--- src/rtl/axi_2_native_fifo.sv ---
// AXI4-Stream slave to native FIFO write-port adapter with a 2-entry skid buffer.
// tready depends only on registered occupancy and rst, never on m_native_full.
//
// state     | meaning
// ----------+------------------------------------------------
// OCC_EMPTY | no beat buffered; tready = 1, no push
// OCC_ONE   | head valid; accept and push may happen together
// OCC_TWO   | head and tail valid; tready = 0 until a push
module axi_2_native_fifo #(
    parameter int STDataWidth = 32,
    parameter int TidWidth    = 8,
    parameter int TdestWidth  = 8,
    parameter int PktCntWidth = 16
) (
    input  logic                   aclk,
    input  logic                   rst,
    input  logic [TidWidth-1:0]    s_axis_tid,
    input  logic [TdestWidth-1:0]  s_axis_tdest,
    input  logic [STDataWidth-1:0] s_axis_tdata,
    input  logic                   s_axis_tvalid,
    input  logic                   s_axis_tlast,
    output logic                   s_axis_tready,
    output logic [TidWidth-1:0]    m_native_tid,
    output logic [TdestWidth-1:0]  m_native_tdest,
    output logic [STDataWidth-1:0] m_native_tdata,
    output logic                   m_native_tlast,
    output logic                   m_native_wr_en,
    input  logic                   m_native_full,
    output logic [PktCntWidth-1:0] pkt_count
);

    localparam int EntryWidth = TidWidth + TdestWidth + STDataWidth + 1;

    typedef enum logic [1:0] {
        OCC_EMPTY = 2'd0,
        OCC_ONE   = 2'd1,
        OCC_TWO   = 2'd2
    } occ_t;

    occ_t                  occ_q;
    occ_t                  occ_d;
    logic                  accept;
    logic                  push;
    logic                  load_head;
    logic                  load_tail;
    logic                  shift_tail;
    logic [EntryWidth-1:0] beat_in;
    logic [EntryWidth-1:0] head_q;
    logic [EntryWidth-1:0] tail_q;

    assign beat_in = {s_axis_tid, s_axis_tdest, s_axis_tdata, s_axis_tlast};
    assign accept  = s_axis_tvalid & s_axis_tready;
    assign push    = m_native_wr_en;

    always_ff @(posedge aclk) begin
        if (rst) begin
            occ_q <= OCC_EMPTY;
        end else begin
            occ_q <= occ_d;
        end
    end

    // Next occupancy plus the head/tail load controls that go with each transition.
    always_comb begin
        occ_d      = occ_q;
        load_head  = 1'b0;
        load_tail  = 1'b0;
        shift_tail = 1'b0;
        unique case (occ_q)
            OCC_EMPTY: begin
                if (accept) begin
                    occ_d     = OCC_ONE;
                    load_head = 1'b1;
                end
            end
            OCC_ONE: begin
                if (accept && push) begin
                    load_head = 1'b1;
                end else if (accept) begin
                    occ_d     = OCC_TWO;
                    load_tail = 1'b1;
                end else if (push) begin
                    occ_d = OCC_EMPTY;
                end
            end
            OCC_TWO: begin
                if (push) begin
                    occ_d      = OCC_ONE;
                    shift_tail = 1'b1;
                end
            end
            default: begin
                occ_d = OCC_EMPTY;
            end
        endcase
    end

    always_comb begin
        s_axis_tready  = 1'b0;
        m_native_wr_en = 1'b0;
        if (!rst) begin
            s_axis_tready  = (occ_q != OCC_TWO);
            m_native_wr_en = (occ_q != OCC_EMPTY) && !m_native_full;
        end
    end

    // Payload registers carry no reset; occupancy alone decides what is valid.
    always_ff @(posedge aclk) begin
        if (load_head) begin
            head_q <= beat_in;
        end else if (shift_tail) begin
            head_q <= tail_q;
        end
        if (load_tail) begin
            tail_q <= beat_in;
        end
    end

    assign {m_native_tid, m_native_tdest, m_native_tdata, m_native_tlast} = head_q;

    always_ff @(posedge aclk) begin
        if (rst) begin
            pkt_count <= '0;
        end else if (push && m_native_tlast) begin
            pkt_count <= pkt_count + PktCntWidth'(1);
        end
    end

endmodule

--- config.mk ---
export PLATFORM = ihp-sg13g2
export DESIGN_NAME = axi_2_native_fifo
export DESIGN_NICKNAME = d
export VERILOG_FILES = /design/src/rtl/axi_2_native_fifo.sv
export SDC_FILE = /design/constraint.sdc
export NUM_CORES = 1
export LEC_CHECK = 0
export ABC_AREA = 1
export BUFFER_PORTS_ARGS = -buffer_cell sg13g2_buf_2
export CORE_MARGIN = 18
export CORE_UTILIZATION = 58
export CTS_CLUSTER_SIZE = 7
export DETAILED_ROUTE_END_ITERATION = 16
export GPL_TIMING_DRIVEN = 0
export PLACE_DENSITY = 0.87
export RECOVER_POWER = 100
export SLEW_MARGIN = 10
export SYNTH_ARGS = -nofsm -noshare
export SYNTH_HDL_FRONTEND = slang
export SYNTH_SLANG_ARGS = --single-unit
--- constraint.sdc ---
create_clock -name aclk -period 2.9 [get_ports aclk]
set_input_delay 0.29 -clock aclk [delete_from_list [all_inputs] [get_ports aclk]]
set_output_delay 0.29 -clock aclk [all_outputs]
set_load 0.05 [all_outputs]
==> run summary <==
• **cell chosen for the clock root** sg13g2_buf_4
• **most frequent cells in the layout** sg13g2_dfrbpq_1, sg13g2_tiehi, sg13g2_buf_1
• **Antenna Nets Post-Route** 0
• **fraction of layout instances using a drive strength above 1** 13.8%
• **CTS Buf Count** 49
• **share of the synthesized area in compound gates (AO/OA/AOI/OAI)** 11.5%
• **most used cell, CP** sg13g2_nor3_1
• **number of cells produced by synthesis** 428
• **H-tree depth reported by CTS** 5
• **row cnt** 32
• **GR Layer Usage Metal4** 0.0713%
• **FF+latch area** 0.00568 mm^2
• **worst min-delay path startpoint** s_axis_tdata[5]
• **register-to-register setup slack** 1.03 ns
• **endpoint kind of the worst setup timing path** register
• **WP depth** 12
• **wire length of the first global-routing pass** 27,900 um
• **total overflow reported by the global router** 0
• **Setup Fix Bufs, Post-CTS** 0
• **Worst IR Drop VDD** 8330 uV
• **startpoint type of the worst setup path** primary input
• **layout filler cell count** 622
• **Final Hold Violating Endpoints** 0
• **status** finished with violations
• **TritonCTS sink count** 116
• **xor/xnor share of the synthesized area** 0%
• **Yosys warning total** 1
• **worst-skew pair later-pin latency** 0.42 ns
• **setup skew after layout** 0.0130 ns
• **cell-by-cell listing of the critical path** dlygate4sd3_1, buf_1, inv_1, nand2_1, nor3_1, nand4_1, nor3_1, nand4_1, nor2_1, and2_1, nor2_1, nor3_1
• **pin slew with the least headroom to its limit** 0.277 ns
• **routed wl Metal3** 7020 um
• **Final Cycle Share** 75.3%
• **CP bufs+invs** 3
• **time the final worst path needs with I/O delays and setup** 2.18 ns
• **DRC** 0
• **layout net count** 787
• **wirelength, routed** 17,600 um
• **largest family of logic cells by synthesized area** compound AO/OA/AOI/OAI gates
• **RSZ-0062 raised after global routing** false
• **kind of critical path** primary input to register
• **quantity of I/O buffers inserted on ports** 118
• **maximum single-stage delay on the critical path** 0.36 ns
• **overall die area** 0.0253 mm^2
• **post-synthesis register bit count** 116
• **distinct cell type count after synthesis** 23
• **end point of the worst hold path** tail_q[6]
• **total leakage power** 273 nW
• **TritonCTS clock tree** built
• **final routed wire length divided by cell count** 23.7 um
• **die outline width** 159 um
• **portion of netlist area occupied by mux cells** 10.1%
• **pwr/cell area** 434 mW/mm^2
• **global-route Metal2 utilization** 26.9%
• **final HPWL from detailed placement** 13,600 um
• **initial antenna violation count** 0
• **CTS clk-pin slew, worst paths** 0.04 ns
• **peak fanout along the critical path** 8
• **r2r endpoint** pkt_count[13]
• **arrival time at the worst endpoint** 2.46 ns
• **Slowest-stage cell, CP** sg13g2_dlygate4sd3_1
• **max-slew violation total from the final report** 0
• **startpoint of the lowest-slack register-to-register path** occ_q[0]
• **detailed-routing wirelength on Metal2** 9820 um
• **GRT Resource Usage Total** 9.68%
• **count of cells along the worst register-to-register path** 9
• **violated checks** fanout limit
• **Metal4 layer wire length in the routed design** 782 um
• **Top Family by Delay on Critical Path** simple AND/OR/NAND/NOR gates
• **number of antenna cells inserted** 0
• **total via count after detailed routing** 3,954
• **largest net degree at the start of global routing** 17
• **setup-violating endpoint count in the final report** 0
• **Post-Route Setup TNS** 0 ns
• **hold path depth** 2
• **I/O Pins** 120
• **share of the yosys chip area belonging to registers** 64.8%
• **largest buffer count on any clock path** 3
• **number of design-rule violations left by the first detailed-router iteration** 202
• **number of well taps** 0
• **pins over their fanout limit** 1
• **netlist area before placement** 0.00878 mm^2
• **Mapped Avg Cell Area** 20.5 um^2
• **vias in the first global route** 4,218
• **Routability Congestion** 0.557
• **core region area** 0.0148 mm^2
• **worst min path class** primary input to register
• **fin util** 78.2%
• **Max Cap Viol** 0
• **most used routing layer** Metal2
• **number of search-and-repair iterations in the first detailed-routing pass** 4
• **maximum clock frequency** 0.458 GHz
• **GR Layer Usage Metal3** 13.5%
• **multi-input combinational cell area** 0.00247 mm^2
• **slew margin rel.** 89.0%
• **vertical die dimension** 159 um
• **starting density of the core** 59.3%
• **Critical Path RT** 3.18 ns
• **layout-stage area growth over the synthesis result** 31.9%
• **via/cell ratio** 5.31
• **synthesized-area fraction occupied by and/or/nand/nor cells** 6.78%
• **worst hold margin** 0.0718 ns
cell families after synthesis:
logic type | Yosys count
DFF | 116
AOI/OAI and AO/OA | 101
buffers and inverters | 92
and+or+nand+nor | 69
muxes | 49
other | 1
Yosys cell counts:
master	n	area [um^2]
sg13g2_a22oi_1	50	542
sg13g2_and2_1	1	9.07
sg13g2_buf_1	20	145
sg13g2_buf_16	1	45.4
sg13g2_buf_2	1	9.07
sg13g2_dfrbpq_1	116	5680
sg13g2_inv_1	68	370
sg13g2_inv_2	1	7.26
sg13g2_inv_8	1	18.1
sg13g2_mux2_1	49	889
sg13g2_nand2_1	12	87.1
sg13g2_nand2_2	1	10.9
sg13g2_nand2b_1	1	9.07
sg13g2_nand3_1	2	18.1
sg13g2_nand3b_1	1	12.7
sg13g2_nand4_1	2	21.8
sg13g2_nor2_1	24	174
sg13g2_nor2b_1	2	18.1
sg13g2_nor2b_2	1	12.7
sg13g2_nor3_1	19	172
sg13g2_nor3_2	3	49.0
sg13g2_o21ai_1	51	463
sg13g2_tiehi	1	7.26
per-layer routing:
| layer | share of wire, % | vias to the layer above |
|---|---|---|
| Metal4 | 4.4 | 2 |
| Metal2 | 56 | 1766 |
| Metal5 | 0.062 | - |
| Metal1 | - | 2060 |
| Metal3 | 40 | 126 |
layout make-up:
cell class              count  share of cell area [%]
plain buffers              22                    1.38
clock buffers              49                    7.40
clock inverters            12                   0.564
inverters                  70                    3.31
multi-input cells         219                    21.4
flip-flops and latches    116                    49.1
tie cells                 116                    7.27
repair buffers            140                    9.65
sequential cells by signal (all words and copies together), names as in the netlist:
signal and cells:
tail_q 49, occ_q 2, head_q 49, pkt_count 16
what timing repair did:
item,in CTS,in global routing
resized for setup,0,0
hold endpoints to repair,5,0
hold buffers,1,0
metrics by stage:
stage | std cells | setup WS [ns] | power (W) | instance area (um^2)
4_1_cts | 744 | 0.981 | 0.00510 | 11800
3_3_place_gp | 661 | 1.19 | 0.00374 | 10700
2_1_floorplan | 543 | 1.16 | 0.00348 | 9610
6_report | 744 | 0.717 | 0.00503 | 11600
5_1_grt | 744 | 0.461 | 0.00523 | 11600
3_5_place_dp | 682 | 1.03 | 0.00379 | 10800
worst max path at each step:
stage	startpoint	to
4_1_cts	rst	head_q[11]
5_1_grt	rst	pkt_count[15]
6_report	rst	pkt_count[13]
3_5_place_dp	rst	head_q[15]
3_3_place_gp	m_native_full	pkt_count[15]
2_1_floorplan	rst	head_q[10]
where the power goes:
| group | switching [W] | internal (W) |
|---|---|---|
| combinational | 0.000574 | 0.000263 |
| sequential | 0.000139 | 0.00275 |
| clock | 0.000474 | 0.000829 |
| total | 0.00119 | 0.00384 |
worst reg2reg max path: cells and delay by family (launching register included):
family        cells  stage delay [ns]
simple gates      9             1.52
flops             1             0.22
Power figures use the tool's default switching activity.
